--- config.mk ---
export PLATFORM = asap7
export DESIGN_NAME = sauria_cfg_axil_sequencer
export DESIGN_NICKNAME = d
export VERILOG_FILES = /design/src/rtl/sauria_cfg_seq_pkg.sv /design/src/rtl/sauria_cfg_seq_timer.sv /design/src/rtl/sauria_cfg_axil_sequencer.sv
export SDC_FILE = /design/constraint.sdc
export NUM_CORES = 1
export LEC_CHECK = 0
export BUFFER_PORTS_ARGS = -buffer_cell BUFx3_ASAP7_75t_R
export CAP_MARGIN = 40
export CORE_ASPECT_RATIO = 1.75
export CORE_MARGIN = 1.2
export CORE_UTILIZATION = 51
export CORNER = BC
export CTS_BUF_LIST = BUFx8_ASAP7_75t_R
export DETAILED_ROUTE_END_ITERATION = 10
export PLACE_DENSITY = 0.9
export SYNTH_ARGS = -nofsm -noshare
export SYNTH_HDL_FRONTEND = slang
export SYNTH_SLANG_ARGS = --single-unit
--- constraint.sdc ---
# times in ps, capacitances in fF
create_clock -name i_system_clk -period 230 [get_ports i_system_clk]
set_input_delay 11.5 -clock i_system_clk [delete_from_list [all_inputs] [get_ports i_system_clk]]
set_output_delay 11.5 -clock i_system_clk [all_outputs]
set_load 3 [all_outputs]
--- src/rtl/sauria_cfg_seq_pkg.sv ---
// Shared types and constants for the SAURIA configuration AXI4-Lite sequencer.
// The optional timeout feature is enabled with SAURIA_CFG_SEQ_TIMEOUT_EN.
package sauria_cfg_seq_pkg;

    typedef enum logic [2:0] {
        ST_IDLE    = 3'd0,
        ST_WR_REQ  = 3'd1,
        ST_WR_RESP = 3'd2,
        ST_RD_REQ  = 3'd3,
        ST_RD_DATA = 3'd4,
        ST_RSP     = 3'd5
    } cfg_seq_state_e;

    localparam logic [1:0] AXI_RESP_OKAY    = 2'b00;
    localparam logic [1:0] AXI_RESP_SLVERR  = 2'b10;
    localparam logic [2:0] AXI_PROT_DEFAULT = 3'b000;

    // States in which the sequencer is waiting on the subsystem.
    function automatic logic is_wait_state(input cfg_seq_state_e st);
        return (st == ST_WR_REQ) || (st == ST_WR_RESP) ||
               (st == ST_RD_REQ) || (st == ST_RD_DATA);
    endfunction

endpackage

--- src/rtl/sauria_cfg_seq_timer.sv ---
// Per-transaction wait counter; expired_o pulses while enabled at LIMIT-1.
// Only instantiated when SAURIA_CFG_SEQ_TIMEOUT_EN is defined.
module sauria_cfg_seq_timer #(
    parameter int unsigned LIMIT = 1024
) (
    input  logic clk_i,
    input  logic rst_i,
    input  logic clr_i,
    input  logic en_i,
    output logic expired_o
);

    localparam int unsigned CW = $clog2(LIMIT + 1);

    logic [CW-1:0] cnt_q;
    logic [CW-1:0] cnt_d;

    assign expired_o = en_i && (cnt_q == CW'(LIMIT - 1));

    // Next count: clear wins, then saturating increment while enabled.
    always_comb begin
        cnt_d = cnt_q;
        if (clr_i) begin
            cnt_d = '0;
        end else if (en_i && !expired_o) begin
            cnt_d = cnt_q + CW'(1);
        end else begin
            cnt_d = cnt_q;
        end
    end

    // Counter register.
    always_ff @(posedge clk_i) begin
        if (rst_i) begin
            cnt_q <= '0;
        end else begin
            cnt_q <= cnt_d;
        end
    end

endmodule

--- src/rtl/sauria_cfg_axil_sequencer.sv ---
// Single-outstanding AXI4-Lite master for SAURIA configuration accesses.
// Define SAURIA_CFG_SEQ_TIMEOUT_EN to abort stalled transactions with SLVERR.
module sauria_cfg_axil_sequencer
    import sauria_cfg_seq_pkg::*;
#(
    parameter  int unsigned CFG_AXI_ADDR_WIDTH = 32,
    parameter  int unsigned CFG_AXI_DATA_WIDTH = 32,
    parameter  int unsigned TIMEOUT_CYCLES     = 1024,
    localparam int unsigned CFG_AXI_BYTE_NUM   = CFG_AXI_DATA_WIDTH / 8
) (
    input  logic                          i_system_clk,
    input  logic                          i_system_rst,
    input  logic                          i_cmd_valid,
    output logic                          o_cmd_ready,
    input  logic                          i_cmd_write,
    input  logic [CFG_AXI_ADDR_WIDTH-1:0] i_cmd_addr,
    input  logic [CFG_AXI_DATA_WIDTH-1:0] i_cmd_wdata,
    input  logic [CFG_AXI_BYTE_NUM-1:0]   i_cmd_wstrb,
    output logic                          o_rsp_valid,
    input  logic                          i_rsp_ready,
    output logic [CFG_AXI_DATA_WIDTH-1:0] o_rsp_rdata,
    output logic [1:0]                    o_rsp_resp,
    output logic                          o_rsp_timeout,
    output logic                          o_busy,
    output logic [CFG_AXI_ADDR_WIDTH-1:0] o_cfg_axi_awaddr,
    output logic [2:0]                    o_cfg_axi_awprot,
    output logic                          o_cfg_axi_awvalid,
    input  logic                          i_cfg_axi_awready,
    output logic [CFG_AXI_DATA_WIDTH-1:0] o_cfg_axi_wdata,
    output logic [CFG_AXI_BYTE_NUM-1:0]   o_cfg_axi_wstrb,
    output logic                          o_cfg_axi_wvalid,
    input  logic                          i_cfg_axi_wready,
    input  logic [1:0]                    i_cfg_axi_bresp,
    input  logic                          i_cfg_axi_bvalid,
    output logic                          o_cfg_axi_bready,
    output logic [CFG_AXI_ADDR_WIDTH-1:0] o_cfg_axi_araddr,
    output logic [2:0]                    o_cfg_axi_arprot,
    output logic                          o_cfg_axi_arvalid,
    input  logic                          i_cfg_axi_arready,
    input  logic [CFG_AXI_DATA_WIDTH-1:0] i_cfg_axi_rdata,
    input  logic [1:0]                    i_cfg_axi_rresp,
    input  logic                          i_cfg_axi_rvalid,
    output logic                          o_cfg_axi_rready
);

    cfg_seq_state_e                  state_q, state_d;
    logic [CFG_AXI_ADDR_WIDTH-1:0]   addr_q, addr_d;
    logic [CFG_AXI_DATA_WIDTH-1:0]   wdata_q, wdata_d;
    logic [CFG_AXI_BYTE_NUM-1:0]     wstrb_q, wstrb_d;
    logic                            awvalid_q, awvalid_d, wvalid_q, wvalid_d;
    logic                            aw_done_q, aw_done_d, w_done_q, w_done_d;
    logic                            arvalid_q, arvalid_d, bready_q, bready_d, rready_q, rready_d;
    logic                            cmd_ready_q, cmd_ready_d, busy_q, busy_d;
    logic                            rsp_valid_q, rsp_valid_d, rsp_timeout_q, rsp_timeout_d;
    logic [CFG_AXI_DATA_WIDTH-1:0]   rsp_rdata_q, rsp_rdata_d;
    logic [1:0]                      rsp_resp_q, rsp_resp_d;
    logic                            aw_hs_s, w_hs_s, tmo_expired_s;

    assign aw_hs_s = awvalid_q & i_cfg_axi_awready;
    assign w_hs_s  = wvalid_q & i_cfg_axi_wready;

`ifdef SAURIA_CFG_SEQ_TIMEOUT_EN
    sauria_cfg_seq_timer #(
        .LIMIT     (TIMEOUT_CYCLES)
    ) u_timer (
        .clk_i     (i_system_clk),
        .rst_i     (i_system_rst),
        .clr_i     ((state_q == ST_IDLE) && i_cmd_valid),
        .en_i      (is_wait_state(state_q)),
        .expired_o (tmo_expired_s)
    );
`else
    logic unused_timeout_cfg_s;
    assign unused_timeout_cfg_s = ^TIMEOUT_CYCLES;
    assign tmo_expired_s        = 1'b0;
`endif

    // Next-state and registered-output computation.
    always_comb begin
        state_d       = state_q;
        addr_d        = addr_q;
        wdata_d       = wdata_q;
        wstrb_d       = wstrb_q;
        awvalid_d     = awvalid_q;
        wvalid_d      = wvalid_q;
        aw_done_d     = aw_done_q;
        w_done_d      = w_done_q;
        arvalid_d     = arvalid_q;
        bready_d      = bready_q;
        rready_d      = rready_q;
        rsp_valid_d   = rsp_valid_q;
        rsp_rdata_d   = rsp_rdata_q;
        rsp_resp_d    = rsp_resp_q;
        rsp_timeout_d = rsp_timeout_q;
        case (state_q)
            ST_IDLE: begin
                if (i_cmd_valid) begin
                    addr_d    = i_cmd_addr;
                    wdata_d   = i_cmd_wdata;
                    wstrb_d   = i_cmd_wstrb;
                    aw_done_d = 1'b0;
                    w_done_d  = 1'b0;
                    if (i_cmd_write) begin
                        state_d   = ST_WR_REQ;
                        awvalid_d = 1'b1;
                        wvalid_d  = 1'b1;
                    end else begin
                        state_d   = ST_RD_REQ;
                        arvalid_d = 1'b1;
                    end
                end else begin
                    state_d = ST_IDLE;
                end
            end
            ST_WR_REQ: begin
                aw_done_d = aw_done_q | aw_hs_s;
                w_done_d  = w_done_q | w_hs_s;
                awvalid_d = ~aw_done_d;
                wvalid_d  = ~w_done_d;
                if (aw_done_d && w_done_d) begin
                    state_d  = ST_WR_RESP;
                    bready_d = 1'b1;
                end else begin
                    state_d = ST_WR_REQ;
                end
            end
            ST_WR_RESP: begin
                if (bready_q && i_cfg_axi_bvalid) begin
                    state_d       = ST_RSP;
                    bready_d      = 1'b0;
                    rsp_valid_d   = 1'b1;
                    rsp_resp_d    = i_cfg_axi_bresp;
                    rsp_rdata_d   = '0;
                    rsp_timeout_d = 1'b0;
                end else begin
                    state_d = ST_WR_RESP;
                end
            end
            ST_RD_REQ: begin
                if (arvalid_q && i_cfg_axi_arready) begin
                    state_d   = ST_RD_DATA;
                    arvalid_d = 1'b0;
                    rready_d  = 1'b1;
                end else begin
                    state_d = ST_RD_REQ;
                end
            end
            ST_RD_DATA: begin
                if (rready_q && i_cfg_axi_rvalid) begin
                    state_d       = ST_RSP;
                    rready_d      = 1'b0;
                    rsp_valid_d   = 1'b1;
                    rsp_resp_d    = i_cfg_axi_rresp;
                    rsp_rdata_d   = i_cfg_axi_rdata;
                    rsp_timeout_d = 1'b0;
                end else begin
                    state_d = ST_RD_DATA;
                end
            end
            ST_RSP: begin
                if (i_rsp_ready) begin
                    state_d     = ST_IDLE;
                    rsp_valid_d = 1'b0;
                end else begin
                    state_d = ST_RSP;
                end
            end
            default: begin
                state_d     = ST_IDLE;
                awvalid_d   = 1'b0;
                wvalid_d    = 1'b0;
                arvalid_d   = 1'b0;
                bready_d    = 1'b0;
                rready_d    = 1'b0;
                rsp_valid_d = 1'b0;
            end
        endcase
        // An expired wait abandons the bus transaction and reports SLVERR.
        if (tmo_expired_s) begin
            state_d       = ST_RSP;
            awvalid_d     = 1'b0;
            wvalid_d      = 1'b0;
            arvalid_d     = 1'b0;
            bready_d      = 1'b0;
            rready_d      = 1'b0;
            rsp_valid_d   = 1'b1;
            rsp_resp_d    = AXI_RESP_SLVERR;
            rsp_rdata_d   = '0;
            rsp_timeout_d = 1'b1;
        end else begin
            rsp_timeout_d = rsp_timeout_d;
        end
        cmd_ready_d = (state_d == ST_IDLE);
        busy_d      = (state_d != ST_IDLE);
    end

    // State and output registers.
    always_ff @(posedge i_system_clk) begin
        if (i_system_rst) begin
            state_q       <= ST_IDLE;
            addr_q        <= '0;
            wdata_q       <= '0;
            wstrb_q       <= '0;
            awvalid_q     <= 1'b0;
            wvalid_q      <= 1'b0;
            aw_done_q     <= 1'b0;
            w_done_q      <= 1'b0;
            arvalid_q     <= 1'b0;
            bready_q      <= 1'b0;
            rready_q      <= 1'b0;
            cmd_ready_q   <= 1'b1;
            busy_q        <= 1'b0;
            rsp_valid_q   <= 1'b0;
            rsp_rdata_q   <= '0;
            rsp_resp_q    <= AXI_RESP_OKAY;
            rsp_timeout_q <= 1'b0;
        end else begin
            state_q       <= state_d;
            addr_q        <= addr_d;
            wdata_q       <= wdata_d;
            wstrb_q       <= wstrb_d;
            awvalid_q     <= awvalid_d;
            wvalid_q      <= wvalid_d;
            aw_done_q     <= aw_done_d;
            w_done_q      <= w_done_d;
            arvalid_q     <= arvalid_d;
            bready_q      <= bready_d;
            rready_q      <= rready_d;
            cmd_ready_q   <= cmd_ready_d;
            busy_q        <= busy_d;
            rsp_valid_q   <= rsp_valid_d;
            rsp_rdata_q   <= rsp_rdata_d;
            rsp_resp_q    <= rsp_resp_d;
            rsp_timeout_q <= rsp_timeout_d;
        end
    end

    assign o_cmd_ready       = cmd_ready_q;
    assign o_busy            = busy_q;
    assign o_rsp_valid       = rsp_valid_q;
    assign o_rsp_rdata       = rsp_rdata_q;
    assign o_rsp_resp        = rsp_resp_q;
    assign o_rsp_timeout     = rsp_timeout_q;
    assign o_cfg_axi_awaddr  = addr_q;
    assign o_cfg_axi_awprot  = AXI_PROT_DEFAULT;
    assign o_cfg_axi_awvalid = awvalid_q;
    assign o_cfg_axi_wdata   = wdata_q;
    assign o_cfg_axi_wstrb   = wstrb_q;
    assign o_cfg_axi_wvalid  = wvalid_q;
    assign o_cfg_axi_bready  = bready_q;
    assign o_cfg_axi_araddr  = addr_q;
    assign o_cfg_axi_arprot  = AXI_PROT_DEFAULT;
    assign o_cfg_axi_arvalid = arvalid_q;
    assign o_cfg_axi_rready  = rready_q;

endmodule

# Word-level counts from Yosys, hierarchy flattened
# Cells that the tools add are included.
[classes]
n_eq_ne = 13
muxes = 36
bitwise = 11
reduce_logical = 22
[op_table]
columns = ["cell", "n"]
rows = [
  ["$mux 32", 2],
  ["$pmux 32 s2", 1],
  ["$pmux 3 s6", 1],
  ["$ne 2x2->1 const B", 8],
  ["$reduce_or 4->1", 4],
  ["$pmux 1 s3", 5],
  ["$mux 1", 14],
  ["$mux 3", 4],
  ["$reduce_and 3->1", 4],
  ["$mux 2", 4],
  ["$reduce_and 4->1", 2],
  ["$not 1->1", 7],
  ["$eq 3x2->1 const B", 2],
  ["$eq 3x3->1 const B", 2],
  ["$logic_not 3->1", 2],
  ["$pmux 1 s2", 3],
  ["$logic_and 1x1->1", 4],
  ["$pmux 1 s4", 1],
  ["$pmux 2 s2", 1],
  ["$reduce_and 2->1", 2],
  ["$reduce_bool 2->1", 2],
  ["$eq 3x1->1 const B", 1],
  ["$reduce_bool 3->1", 1],
  ["$reduce_or 3->1", 1],
  ["2 further kinds", 4],
]
[word_totals]
register_bits = 116
out_inout_bits = 149
wordCells = 99

# Longest topological paths before layout
# Gate-level depths: netlist of the first run.
[logic_depth]
depth_word = 6
mapped_depth = 8
ltp_nobuf = 5

# Least setup slack after synthesis of the first run
# Ideal clock, no wire load.
[synth_timing]
kind = "register to register"
from = "register state_q[2]"
to = "register rsp_rdata_q[10], in the netlist o_rsp_rdata[10]"
arrival_ps = 172.3
slack_ps = 42.6
path_stages_with_launch = 9
synth_period_minus_slack_ps = 187.4
path_cell_list = "DFFHQNx1 > BUFx6f > NAND2x2 > AOI211x1 > AOI211x1 > BUFx6f > BUFx12f > NOR2x2 > OA21x2"
[synth_between]
elab_chain_cells = 3
[synth_lines]
columns = ["item", "line", "text"]
rows = [
  ["from (decl)", "sauria_cfg_axil_sequencer.sv:46", "cfg_seq_state_e state_q, state_d;"],
  ["from (signal assigned)", "sauria_cfg_axil_sequencer.sv:218", "state_q <= state_d;"],
  ["$eq 3x3->1 or $eq 3x2->1 (tied branches)", "sauria_cfg_axil_sequencer.sv:95", "case (state_q)"],
  ["$ne 2x2->1 (no line) or $reduce_bool 2->1 (tied branches)", "n/a", ""],
  ["$reduce_and 3->1 (no line)", "n/a", ""],
  ["to (signal assigned)", "sauria_cfg_axil_sequencer.sv:232", "rsp_rdata_q <= rsp_rdata_d;"],
  ["to (decl)", "sauria_cfg_axil_sequencer.sv:55", "logic [CFG_AXI_DATA_WIDTH-1:0] rsp_rdata_q, rsp_rdata_d;"],
]
# Parallel ways exist; a longest one is shown, timed or not.
# A chain may end at the register's enable or synchronous reset.

# Worst setup path after layout of the first run
[layout_timing]
from = "register state_q[1]"
to = "register rsp_rdata_q[17], in the netlist o_rsp_rdata[17]"
# Same word-level chain as after synthesis.

==> flow_results.xml, run 1 <==
<?xml version="1.0" encoding="UTF-8"?>
<metrics>
  <group name="critical_path">
    <metric name="critical-path-top-cell-by-count" unit="">BUFx3_ASAP7_75t_R</metric>
    <metric name="critical_path.startpoint_type" unit="">flop</metric>
    <metric name="criticalPathCategory" unit="">flop to flop</metric>
    <metric name="critical_path.cell_chain" unit="">INVx1 &gt; OR4x1 &gt; AOI211x1 &gt; BUFx3 &gt; BUFx3 &gt; AND3x1 &gt; OA21x2</metric>
    <metric name="crit_fanout" unit="">10</metric>
    <metric name="arrival" unit="ps">246</metric>
    <metric name="critical_path.slowest_cell" unit="">DFFHQNx1_ASAP7_75t_R</metric>
    <metric name="critical_path.max_stage_delay" unit="ps">51</metric>
    <metric name="worst-endpoint-required" unit="ps">267</metric>
    <metric name="crit_path_end_kind" unit="">flop</metric>
  </group>
  <group name="synthesis">
    <metric name="synth_warnings" unit="">1</metric>
    <metric name="synthDistinctLibCells" unit="">30</metric>
    <metric name="synth_ff_type" unit="">DFFHQNx1_ASAP7_75t_R</metric>
    <metric name="syn-cell-area" unit="µm²">78.5</metric>
    <metric name="proportion_of_synthesized_chip_area_in_sequential_cells" unit="%">42.7</metric>
    <metric name="number_of_standard_cells_after_synthesis" unit="">630</metric>
    <metric name="asyncSetResetFlopFracSynth" unit="%">0</metric>
    <metric name="post_synth.cell_area_avg" unit="µm²">0.125</metric>
    <metric name="ys_ff_latch" unit="">115</metric>
  </group>
  <group name="placement">
    <metric name="detailedPlacementHpwl" unit="µm">1510</metric>
    <metric name="dp_slack" unit="ps">18.3</metric>
    <metric name="globalplace.congestion" unit="">0.557</metric>
    <metric name="port-buffer-count" unit="">255</metric>
    <metric name="place_area" unit="µm²">100</metric>
  </group>
  <group name="detailed_routing">
    <metric name="post_drt_via_cell_ratio" unit="">6.32</metric>
    <metric name="detail_route.drc_violations" unit="">0</metric>
    <metric name="drt_pass1_iterations" unit="">4</metric>
    <metric name="routed_wl" unit="µm">2140</metric>
    <metric name="via_count" unit="">6967</metric>
    <metric name="ant_nets" unit="">0</metric>
    <metric name="detail_route.wl_per_cell" unit="µm">1.94</metric>
    <metric name="drt_first_iter_violations" unit="">149</metric>
  </group>
  <group name="run_status">
    <metric name="outcome" unit="">finished, final reports clean</metric>
  </group>
  <group name="sta">
    <metric name="setup_viol_count_final" unit="">0</metric>
    <metric name="timing.final.ws_setup" unit="ps">21.3</metric>
    <metric name="setup_total_negative_slack" unit="ps">0</metric>
    <metric name="max_freq" unit="GHz">4.79</metric>
    <metric name="drv_slew" unit="">0</metric>
    <metric name="finalCriticalPeriod" unit="ps">209</metric>
    <metric name="unrepaired_setup_endpoints_after_global_routing" unit="">false</metric>
    <metric name="fin_skew" unit="ps">3.58</metric>
    <metric name="worst_slew_pin_slew" unit="ps">106</metric>
    <metric name="hold_viol" unit="">0</metric>
    <metric name="worst_slew_margin_relative_to_its_limit" unit="%">66.9</metric>
    <metric name="portion_of_the_clock_cycle_consumed_by_the_worst_path_in_the_final_layout" unit="%">90.7</metric>
  </group>
  <group name="grt">
    <metric name="number_of_global_route_vias_before_repair" unit="">6817</metric>
    <metric name="grt_overflow_total" unit="">0</metric>
    <metric name="grt_pass1_wl" unit="µm">3260</metric>
    <metric name="gr-usage-all-layers" unit="%">11.4</metric>
    <metric name="grt_start_max_net_pins" unit="">61</metric>
  </group>
  <group name="floorplanning">
    <metric name="die_area" unit="µm²">221</metric>
    <metric name="num_io_pins" unit="">263</metric>
    <metric name="placeableCoreArea" unit="µm²">150</metric>
    <metric name="floorplan.die.width" unit="µm">11.8</metric>
    <metric name="floorplan.die.height" unit="µm">18.8</metric>
    <metric name="row_count" unit="">60</metric>
    <metric name="start_util" unit="%">52.1</metric>
  </group>
  <group name="cells_and_area">
    <metric name="insertedDiodeCount" unit="">0</metric>
    <metric name="layout.cell_area.non_filler" unit="µm²">113</metric>
    <metric name="fraction_of_layout_instances_using_a_drive_strength_above_1" unit="%">60.6</metric>
    <metric name="total_number_of_nets_in_the_final_design" unit="">1084</metric>
    <metric name="area.growth.synth_to_final" unit="%">44.5</metric>
  </group>
  <group name="clocking">
    <metric name="tritoncts_clock_tree" unit="">done</metric>
    <metric name="clk-insertion-delay-late" unit="ps">47</metric>
    <metric name="cts.sink_count" unit="">115</metric>
    <metric name="post_cts_resize_count" unit="">0</metric>
    <metric name="clock-root-buffer" unit="">BUFx8_ASAP7_75t_R</metric>
    <metric name="cts-buffers-inserted" unit="">17</metric>
    <metric name="clock_tree.buffer_depth" unit="">2</metric>
    <metric name="htreeDepth" unit="">4</metric>
    <metric name="cts.clk_slew.worst_paths" unit="ps">11</metric>
  </group>
  <group name="job">
    <metric name="maxCapViolCount" unit="">0</metric>
  </group>
  <group name="power">
    <metric name="leakagePower" unit="nW">74.9</metric>
    <metric name="fin_total_pwr" unit="mW">2.29</metric>
    <metric name="irDropWorstVdd" unit="V">0.00696</metric>
    <metric name="cellPowerDensity" unit="nW/µm²">20200</metric>
  </group>
  <group name="worst_hold_path">
    <metric name="min_path_type" unit="">input pin to flop</metric>
  </group>
</metrics>
==> power by group <==
part           internal, mW  switching, mW  leakage, nW
clock network         0.401          0.333         3.63
logic                 0.335          0.340         52.6
registers             0.856         0.0237         18.7
total                  1.59          0.697         74.9
==> placed cells by master, fill, tap and decap left out, types with 5 or more instances in the layout <==
cell / count
BUFx3_ASAP7_75t_R: 270
INVx1_ASAP7_75t_R: 123
BUFx2_ASAP7_75t_R: 123
DFFHQNx1_ASAP7_75t_R: 115
OA211x2_ASAP7_75t_R: 75
OR3x1_ASAP7_75t_R: 71
OA21x2_ASAP7_75t_R: 41
AND3x1_ASAP7_75t_R: 34
NOR2x2_ASAP7_75t_R: 31
BUFx8_ASAP7_75t_R: 19
NAND2x1_ASAP7_75t_R: 9
BUFx6f_ASAP7_75t_R: 8
TIELOx1_ASAP7_75t_R: 7
NOR2x1_ASAP7_75t_R: 6
AO21x1_ASAP7_75t_R: 6
AND2x2_ASAP7_75t_R: 5
OR2x2_ASAP7_75t_R: 5
INVx3_ASAP7_75t_R: 5
==> per-stage QoR <==
stage	cells	hold slack, ps	utilization (%)
floorplan	636	18.6	-
global placement	948	25.2	66.5
detailed placement	948	25.9	66.5
CTS	1099	0.0207	75.2
global route	1103	0.132	75.4
finish	1103	0.566	75.4
==> state kept, by name, indices dropped and copies added (netlist names) <==
name / count
o_rsp_rdata: 32
o_cfg_axi_wstrb: 4
o_cfg_axi_bready: 1
o_cfg_axi_awvalid: 1
o_cfg_axi_wvalid: 1
o_cfg_axi_wdata: 32
o_cfg_axi_araddr: 32
w_done_q: 1
state_q: 3
o_cmd_ready: 1
aw_done_q: 1
o_cfg_axi_arvalid: 1
o_busy: 1
o_rsp_valid: 1
o_cfg_axi_rready: 1
o_rsp_resp: 2
==> per-layer routing <==
metal  track usage [%]  wire, µm  vias to the layer above  share of wire [%]
M1                   -         -                     2700                  -
M2                20.4       621                     3542                 29
M3                25.3      1110                      552                 52
M4                4.89       245                      173                 11
M5                4.99       164                        0                7.7
M6                   0         0                        0                  0
M7                   0         0                        -                  0
==> cell type report <==
class / instances / area (µm²)
clock buffers: 19 / 3.32
clock inverters: 13 / 1.04
fillers: 635 / 37.1
inverters: 124 / 5.45
multi-input cells: 304 / 32.5
flip-flops and latches: 115 / 33.5
well taps: 120 / 3.50
tie cells: 7 / 0.306
repair buffers: 401 / 33.8
==> path summary, 6_finish.rpt <==
check / startpoint / endpoint / slack, ps / depth (start not counted)
setup / recovery: state_q[1] / o_rsp_rdata[17] / 21 / 7
setup reg to reg: state_q[1] / o_rsp_rdata[17] / 21 / 7
hold / removal: i_system_rst / state_q[2] / 0.6 / 4
hold reg to reg: o_rsp_valid / o_rsp_valid / 46 / 2
==> synth_stat cells, drive strengths merged (2+ instances only) <==
master	count	area share [%]
OA211	75	11
NOR2	37	6.4
AOI21	3	0.45
AOI211	3	0.67
AND2	5	0.56
AO21	6	0.67
NAND2	11	1.4
OA21	41	5.3
OR4	3	0.39
OR3	71	7.9
AO31	2	0.59
OAI22	2	0.37
DFFHQN	115	43
AND3	34	3.8
BUF	86	8.9
INV	124	6.9
OR2	5	0.56
==> what timing repair did <==
action	CTS	global route
hold buffers	119	4
endpoints found under the setup margin	0	0
setup buffers	0	0
endpoints found under the hold margin	110	4
==> critical path, delay by kind of cell, from the launching register on <==
kind                   cells  cell delay (ps)
buffers and inverters      3               69
flip-flops                 1               51
AND/OR/NAND/NOR            2               50
AO/OA/AOI/OAI              2               27
==> kinds of logic (layout without fill, tap and decap cells) <==
kind of cell | after synthesis | after routing | synth area share [%]
buffers and inverters | 210 | 557 | 15.9
flip-flops | 115 | 115 | 42.7
AND/OR/NAND/NOR | 169 | 169 | 21.4
other | 1 | 7 | 0.0558
AO/OA/AOI/OAI | 135 | 135 | 19.9
(Power assumes the default switching activity.)
==> run 2, diff against run 1 <==
--- a/config.mk
+++ b/config.mk
@@ -8,7 +8,7 @@
 export BUFFER_PORTS_ARGS = -buffer_cell BUFx3_ASAP7_75t_R
 export CAP_MARGIN = 40
 export CORE_ASPECT_RATIO = 1.75
-export CORE_MARGIN = 1.2
+export CORE_MARGIN = 0.5
 export CORE_UTILIZATION = 51
 export CORNER = BC
 export CTS_BUF_LIST = BUFx8_ASAP7_75t_R
==> flow_results.xml, run 2 (synthesis gave the netlist of run 1 again) <==
<?xml version="1.0" encoding="UTF-8"?>
<metrics>
  <group name="clocking">
    <metric name="post_cts_resize_count" unit="">0</metric>
    <metric name="htreeDepth" unit="">4</metric>
    <metric name="cts.clk_slew.worst_paths" unit="ps">13</metric>
    <metric name="clock-root-buffer" unit="">BUFx8_ASAP7_75t_R</metric>
    <metric name="tritoncts_clock_tree" unit="">done</metric>
    <metric name="post_cts_setup_buffer_count" unit="">0</metric>
    <metric name="cts.hold.buffers_added" unit="">130</metric>
    <metric name="clk-insertion-delay-late" unit="ps">47</metric>
    <metric name="cts-buffers-inserted" unit="">17</metric>
    <metric name="cts.sink_count" unit="">115</metric>
    <metric name="clock_tree.buffer_depth" unit="">2</metric>
  </group>
  <group name="detailed_routing">
    <metric name="wirelength_m2" unit="µm">609</metric>
    <metric name="detail_route.wl_per_cell" unit="µm">1.76</metric>
    <metric name="detail_route.drc_violations" unit="">0</metric>
    <metric name="drt_pass1_iterations" unit="">4</metric>
    <metric name="route.m4.wl" unit="µm">189</metric>
    <metric name="via_count" unit="">6975</metric>
    <metric name="routed_wl" unit="µm">1970</metric>
    <metric name="ant_nets" unit="">0</metric>
    <metric name="post_drt_via_cell_ratio" unit="">6.23</metric>
    <metric name="m3RoutedLength" unit="µm">1050</metric>
    <metric name="drt_first_iter_violations" unit="">147</metric>
  </group>
  <group name="grt">
    <metric name="grt_pass1_wl" unit="µm">3150</metric>
    <metric name="number_of_global_route_vias_before_repair" unit="">7000</metric>
    <metric name="grt_start_max_net_pins" unit="">69</metric>
    <metric name="grt_overflow_total" unit="">0</metric>
    <metric name="gr-usage-all-layers" unit="%">13.2</metric>
  </group>
  <group name="worst_hold_path">
    <metric name="min_path_type" unit="">input pin to flop</metric>
    <metric name="hold-path-cell-count" unit="">4</metric>
  </group>
  <group name="sta">
    <metric name="portion_of_the_clock_cycle_consumed_by_the_worst_path_in_the_final_layout" unit="%">96.6</metric>
    <metric name="worst_slew_margin_relative_to_its_limit" unit="%">51.8</metric>
    <metric name="fin_skew" unit="ps">2.86</metric>
    <metric name="finalCriticalPeriod" unit="ps">222</metric>
    <metric name="drv_slew" unit="">0</metric>
    <metric name="max_freq" unit="GHz">4.50</metric>
    <metric name="unrepaired_setup_endpoints_after_global_routing" unit="">false</metric>
    <metric name="setup_total_negative_slack" unit="ps">0</metric>
    <metric name="holdWs" unit="ps">0.721</metric>
    <metric name="timing.final.ws_setup" unit="ps">7.92</metric>
    <metric name="worst_slew_pin_slew" unit="ps">154</metric>
    <metric name="setup_viol_count_final" unit="">0</metric>
    <metric name="hold_viol" unit="">0</metric>
  </group>
  <group name="placement">
    <metric name="port-buffer-count" unit="">255</metric>
    <metric name="dp_slack" unit="ps">21.4</metric>
    <metric name="globalplace.congestion" unit="">0.545</metric>
    <metric name="detailedPlacementHpwl" unit="µm">1310</metric>
  </group>
  <group name="critical_path">
    <metric name="endpoint" unit="">o_cfg_axi_araddr[19]</metric>
    <metric name="critical_path.startpoint_type" unit="">flop</metric>
    <metric name="worst-endpoint-required" unit="ps">274</metric>
    <metric name="criticalPathCategory" unit="">flop to flop</metric>
    <metric name="reg2reg_slack" unit="ps">8</metric>
    <metric name="arrival" unit="ps">266</metric>
    <metric name="regToRegEndpoint" unit="">o_cfg_axi_araddr[19]</metric>
    <metric name="worst-r2r-cell-count" unit="">5</metric>
    <metric name="critical_path.startpoint" unit="">state_q[2]</metric>
    <metric name="worst_r2r_src" unit="">state_q[2]</metric>
    <metric name="crit_fanout" unit="">68</metric>
    <metric name="crit_path_end_kind" unit="">flop</metric>
  </group>
  <group name="cells_and_area">
    <metric name="total_number_of_nets_in_the_final_design" unit="">1100</metric>
    <metric name="mostFrequentLayoutCell" unit="">BUFx3_ASAP7_75t_R</metric>
    <metric name="multi_input_comb_area" unit="µm²">32.6</metric>
    <metric name="seqCellArea" unit="µm²">33.5</metric>
    <metric name="fin_util" unit="%">77.1</metric>
    <metric name="fraction_of_layout_instances_using_a_drive_strength_above_1" unit="%">61.5</metric>
    <metric name="layout_common_cells" unit="">BUFx3_ASAP7_75t_R, BUFx2_ASAP7_75t_R, INVx1_ASAP7_75t_R</metric>
    <metric name="insertedDiodeCount" unit="">0</metric>
    <metric name="area.growth.synth_to_final" unit="%">47.9</metric>
    <metric name="n_fill_cell" unit="">618</metric>
  </group>
  <group name="floorplanning">
    <metric name="die_area" unit="µm²">181</metric>
    <metric name="row_count" unit="">60</metric>
    <metric name="placeableCoreArea" unit="µm²">150</metric>
    <metric name="start_util" unit="%">52.1</metric>
    <metric name="floorplan.die.width" unit="µm">10.4</metric>
    <metric name="floorplan.die.height" unit="µm">17.4</metric>
    <metric name="num_io_pins" unit="">263</metric>
  </group>
  <group name="power">
    <metric name="fin_total_pwr" unit="mW">2.33</metric>
    <metric name="cellPowerDensity" unit="nW/µm²">20100</metric>
    <metric name="irDropWorstVdd" unit="V">0.00644</metric>
    <metric name="leakagePower" unit="nW">76.7</metric>
  </group>
  <group name="run_status">
    <metric name="outcome" unit="">finished, final reports clean</metric>
  </group>
  <group name="job">
    <metric name="maxCapViolCount" unit="">0</metric>
  </group>
</metrics>
run 2: per-layer routing:
metal	vias to the layer above	share of wire, %	GRT usage, %
M6	0	0	0
M3	525	53	29.3
M1	2732	-	-
M7	-	0	0
M5	0	6.1	5.21
M4	180	9.6	4.61
M2	3538	31	25.0
run 2: layout make-up:
| class | count | area share, % |
|---|---|---|
| tie | 7 | 0.264 |
| inverter | 124 | 4.70 |
| clock inverter | 15 | 2.02 |
| multi-input combinational | 304 | 28.1 |
| tap | 120 | 3.02 |
| sequential | 115 | 28.9 |
| timing repair buffer | 417 | 30.5 |
| clock buffer | 17 | 2.56 |
run 2: where the power goes:
part | internal, mW | switching (mW) | total (mW) | leakage (nW)
clock network | 0.383 | 0.379 | 0.762 | 3.78
logic | 0.346 | 0.340 | 0.686 | 54.2
registers | 0.855 | 0.0243 | 0.879 | 18.7
total | 1.58 | 0.743 | 2.33 | 76.7
run 2: critical path, stage by stage, from the launching register on:
cell and delay, ps:
DFFHQNx1_ASAP7_75t_R 58, BUFx3_ASAP7_75t_R 23, NAND2x2_ASAP7_75t_R 10, BUFx6f_ASAP7_75t_R 20, OR3x1_ASAP7_75t_R 35, OA211x2_ASAP7_75t_R 26
run 2: worst min path at each step:
stage	from	end	slack, ps
CTS	i_cfg_axi_rdata[27]	o_rsp_rdata[27]	0.06
detailed placement	i_system_rst	o_rsp_valid	26
finish	i_cfg_axi_rdata[30]	o_rsp_rdata[30]	0.7
floorplan	i_cmd_write	o_cfg_axi_arvalid	19
global placement	i_system_rst	o_rsp_valid	25
global route	i_cfg_axi_rdata[16]	o_rsp_rdata[16]	0.1
run 2: stage by stage:
| step | cells | cell area, µm² |
|---|---|---|
| after floorplan | 636 | 78.7 |
| after global placement | 956 | 101 |
| after detailed placement | 956 | 101 |
| after CTS | 1118 | 116 |
| after global routing | 1119 | 116 |
| final | 1119 | 116 |
==> run 3, diff against run 2 <==
--- a/config.mk
+++ b/config.mk
@@ -13,6 +13,7 @@
 export CORNER = BC
 export CTS_BUF_LIST = BUFx8_ASAP7_75t_R
 export DETAILED_ROUTE_END_ITERATION = 10
+export GPL_ROUTABILITY_DRIVEN = 0
 export PLACE_DENSITY = 0.9
 export SYNTH_ARGS = -nofsm -noshare
 export SYNTH_HDL_FRONTEND = slang
==> constraint.sdc (replaced) <==
# times in ps, capacitances in fF
create_clock -name i_system_clk -period 220 [get_ports i_system_clk]
set_input_delay 11 -clock i_system_clk [delete_from_list [all_inputs] [get_ports i_system_clk]]
set_output_delay 11 -clock i_system_clk [all_outputs]
set_load 3 [all_outputs]
==> flow_results.xml, run 3 (synthesis gave the netlist of run 1 again) <==
<?xml version="1.0" encoding="UTF-8"?>
<metrics>
  <group name="placement">
    <metric name="detailedPlacementHpwl" unit="µm">1280</metric>
    <metric name="dp.cells" unit="">951</metric>
    <metric name="place_area" unit="µm²">100</metric>
    <metric name="port-buffer-count" unit="">255</metric>
  </group>
  <group name="detailed_routing">
    <metric name="drt_first_iter_violations" unit="">128</metric>
    <metric name="via_count" unit="">6952</metric>
    <metric name="detail_route.wl_per_cell" unit="µm">1.73</metric>
    <metric name="drt_pass1_iterations" unit="">4</metric>
    <metric name="routed_wl" unit="µm">1940</metric>
    <metric name="wirelength_m2" unit="µm">609</metric>
    <metric name="route.m4.wl" unit="µm">185</metric>
    <metric name="route.top_layer_used" unit="">M5</metric>
    <metric name="m3RoutedLength" unit="µm">1020</metric>
    <metric name="post_drt_via_cell_ratio" unit="">6.20</metric>
    <metric name="ant_nets" unit="">0</metric>
    <metric name="detail_route.drc_violations" unit="">0</metric>
  </group>
  <group name="critical_path">
    <metric name="reg2reg_slack" unit="ps">16</metric>
    <metric name="crit_fanout" unit="">34</metric>
    <metric name="criticalPathCategory" unit="">flop to flop</metric>
    <metric name="crit_path_end_kind" unit="">flop</metric>
    <metric name="regToRegEndpoint" unit="">w_done_q</metric>
    <metric name="worst-r2r-cell-count" unit="">6</metric>
    <metric name="worst-endpoint-required" unit="ps">261</metric>
    <metric name="arrival" unit="ps">245</metric>
    <metric name="critical_path.startpoint_type" unit="">flop</metric>
    <metric name="critical_path.startpoint" unit="">state_q[2]</metric>
    <metric name="worst_r2r_src" unit="">state_q[2]</metric>
  </group>
  <group name="clocking">
    <metric name="htreeDepth" unit="">4</metric>
    <metric name="tritoncts_clock_tree" unit="">done</metric>
    <metric name="clk-insertion-delay-late" unit="ps">49</metric>
    <metric name="post_cts_setup_buffer_count" unit="">0</metric>
    <metric name="cts-buffers-inserted" unit="">17</metric>
    <metric name="cts.clk_slew.worst_paths" unit="ps">13</metric>
    <metric name="cts.sink_count" unit="">115</metric>
    <metric name="clock-root-buffer" unit="">BUFx8_ASAP7_75t_R</metric>
    <metric name="clock_tree.buffer_depth" unit="">2</metric>
  </group>
  <group name="run_status">
    <metric name="outcome" unit="">finished, final reports clean</metric>
  </group>
  <group name="sta">
    <metric name="hold_viol" unit="">0</metric>
    <metric name="fin_skew" unit="ps">6.01</metric>
    <metric name="unrepaired_setup_endpoints_after_global_routing" unit="">false</metric>
    <metric name="drv_slew" unit="">0</metric>
    <metric name="worst_slew_margin_relative_to_its_limit" unit="%">68.2</metric>
    <metric name="max_freq" unit="GHz">4.91</metric>
    <metric name="setup_total_negative_slack" unit="ps">0</metric>
    <metric name="finalCriticalPeriod" unit="ps">204</metric>
    <metric name="portion_of_the_clock_cycle_consumed_by_the_worst_path_in_the_final_layout" unit="%">92.6</metric>
    <metric name="worst_slew_pin_slew" unit="ps">102</metric>
    <metric name="setup_viol_count_final" unit="">0</metric>
  </group>
  <group name="cells_and_area">
    <metric name="mostFrequentLayoutCell" unit="">BUFx3_ASAP7_75t_R</metric>
    <metric name="layout_common_cells" unit="">BUFx3_ASAP7_75t_R, BUFx2_ASAP7_75t_R, INVx1_ASAP7_75t_R</metric>
    <metric name="fraction_of_layout_instances_using_a_drive_strength_above_1" unit="%">61.6</metric>
    <metric name="area.growth.synth_to_final" unit="%">47.4</metric>
    <metric name="layout.cell_area.non_filler" unit="µm²">116</metric>
    <metric name="fin_cells" unit="">1122</metric>
    <metric name="insertedDiodeCount" unit="">0</metric>
    <metric name="total_number_of_nets_in_the_final_design" unit="">1103</metric>
    <metric name="n_fill_cell" unit="">655</metric>
  </group>
  <group name="floorplanning">
    <metric name="floorplan.die.height" unit="µm">17.4</metric>
    <metric name="placeableCoreArea" unit="µm²">150</metric>
    <metric name="num_io_pins" unit="">263</metric>
    <metric name="die_area" unit="µm²">181</metric>
    <metric name="row_count" unit="">60</metric>
    <metric name="floorplan.die.width" unit="µm">10.4</metric>
    <metric name="start_util" unit="%">52.1</metric>
  </group>
  <group name="power">
    <metric name="cellPowerDensity" unit="nW/µm²">21100</metric>
    <metric name="irDropWorstVdd" unit="V">0.00725</metric>
    <metric name="leakagePower" unit="nW">76.0</metric>
  </group>
  <group name="job">
    <metric name="maxCapViolCount" unit="">0</metric>
  </group>
  <group name="grt">
    <metric name="number_of_global_route_vias_before_repair" unit="">6986</metric>
    <metric name="grt_overflow_total" unit="">0</metric>
    <metric name="gr-usage-all-layers" unit="%">13.3</metric>
    <metric name="grt_pass1_wl" unit="µm">3140</metric>
    <metric name="grt_start_max_net_pins" unit="">68</metric>
  </group>
  <group name="worst_hold_path">
    <metric name="hold-path-cell-count" unit="">5</metric>
    <metric name="hold_end" unit="">state_q[1]</metric>
    <metric name="min_path_type" unit="">input pin to flop</metric>
    <metric name="timing.hold.worst.start" unit="">i_cfg_axi_arready</metric>
  </group>
</metrics>
[run 3: cell count changes in the layout (fill, tap and decap cells not counted), moves of 2 or more]
cell,change
INVx3_ASAP7_75t_R,-2
BUFx6f_ASAP7_75t_R,-8
BUFx3_ASAP7_75t_R,+3
INVx6_ASAP7_75t_R,+3
INVx5_ASAP7_75t_R,-2
BUFx2_ASAP7_75t_R,+8
[run 3: critical path, cell delays in order (launching register included)]
cell and delay, ps:
DFFHQNx1_ASAP7_75t_R 52, BUFx3_ASAP7_75t_R 27, NAND2x2_ASAP7_75t_R 18, NOR2x2_ASAP7_75t_R 21, BUFx6f_ASAP7_75t_R 25, OAI22x1_ASAP7_75t_R 16
AND2x2_ASAP7_75t_R 18
[run 3: how the worst max path moves through the flow]
stage / end / slack [ps] / cells past startpoint
2_1_floorplan: o_rsp_rdata[10] / 33 / 8
3_3_place_gp: o_rsp_rdata[3] / 22 / 7
3_5_place_dp: o_rsp_rdata[3] / 20 / 7
4_1_cts: o_rsp_rdata[3] / 24 / 7
5_1_grt: o_rsp_rdata[5] / 11 / 7
6_report: w_done_q / 16 / 6
[run 3: per-layer routing]
layer	GRT usage, %	up-vias
M7	0	-
M6	0	0
M5	5.58	0
M4	4.59	171
M3	29.7	502
M2	24.8	3541
M1	-	2738
[run 3: cell type report]
| type | instances | area [µm²] | area share, % |
|---|---|---|---|
| Multi-Input combinational cell | 304 | 32.6 | 28.2 |
| Tie cell | 7 | 0.306 | 0.265 |
| Clock buffer | 18 | 3.15 | 2.72 |
| Timing Repair Buffer | 420 | 35.0 | 30.3 |
| Sequential cell | 115 | 33.5 | 29.0 |
| Inverter | 124 | 5.45 | 4.72 |
| Tap cell | 120 | 3.50 | 3.03 |
| Clock inverter | 14 | 2.11 | 1.83 |
[run 3: power breakdown]
group	internal (mW)	switching (mW)	total [mW]	leakage, nW
sequential	0.894	0.0247	0.918	18.7
combinational	0.354	0.353	0.707	53.4
clock	0.420	0.396	0.816	3.94
[run 3: what timing repair did]
action                                 4_1_cts  5_1_grt
resized for setup                            0        0
endpoints found under the hold margin      110        1
hold buffers                               138        1
setup endpoints to repair                    0        0
[run 3: stage by stage]
stage / utilization, % / power, mW / hold slack [ps] / setup slack [ps]
after global placement: 66.6 / 1.58 / 24.8 / 22.5
final: 76.8 / 2.44 / 1.38 / 16.4
after detailed placement: 66.6 / 1.59 / 24.6 / 19.7
after CTS: 76.8 / 2.44 / 0.110 / 23.7
after global routing: 76.8 / 2.50 / 0.298 / 11.2
after floorplan: - / 1.39 / 18.1 / 32.6
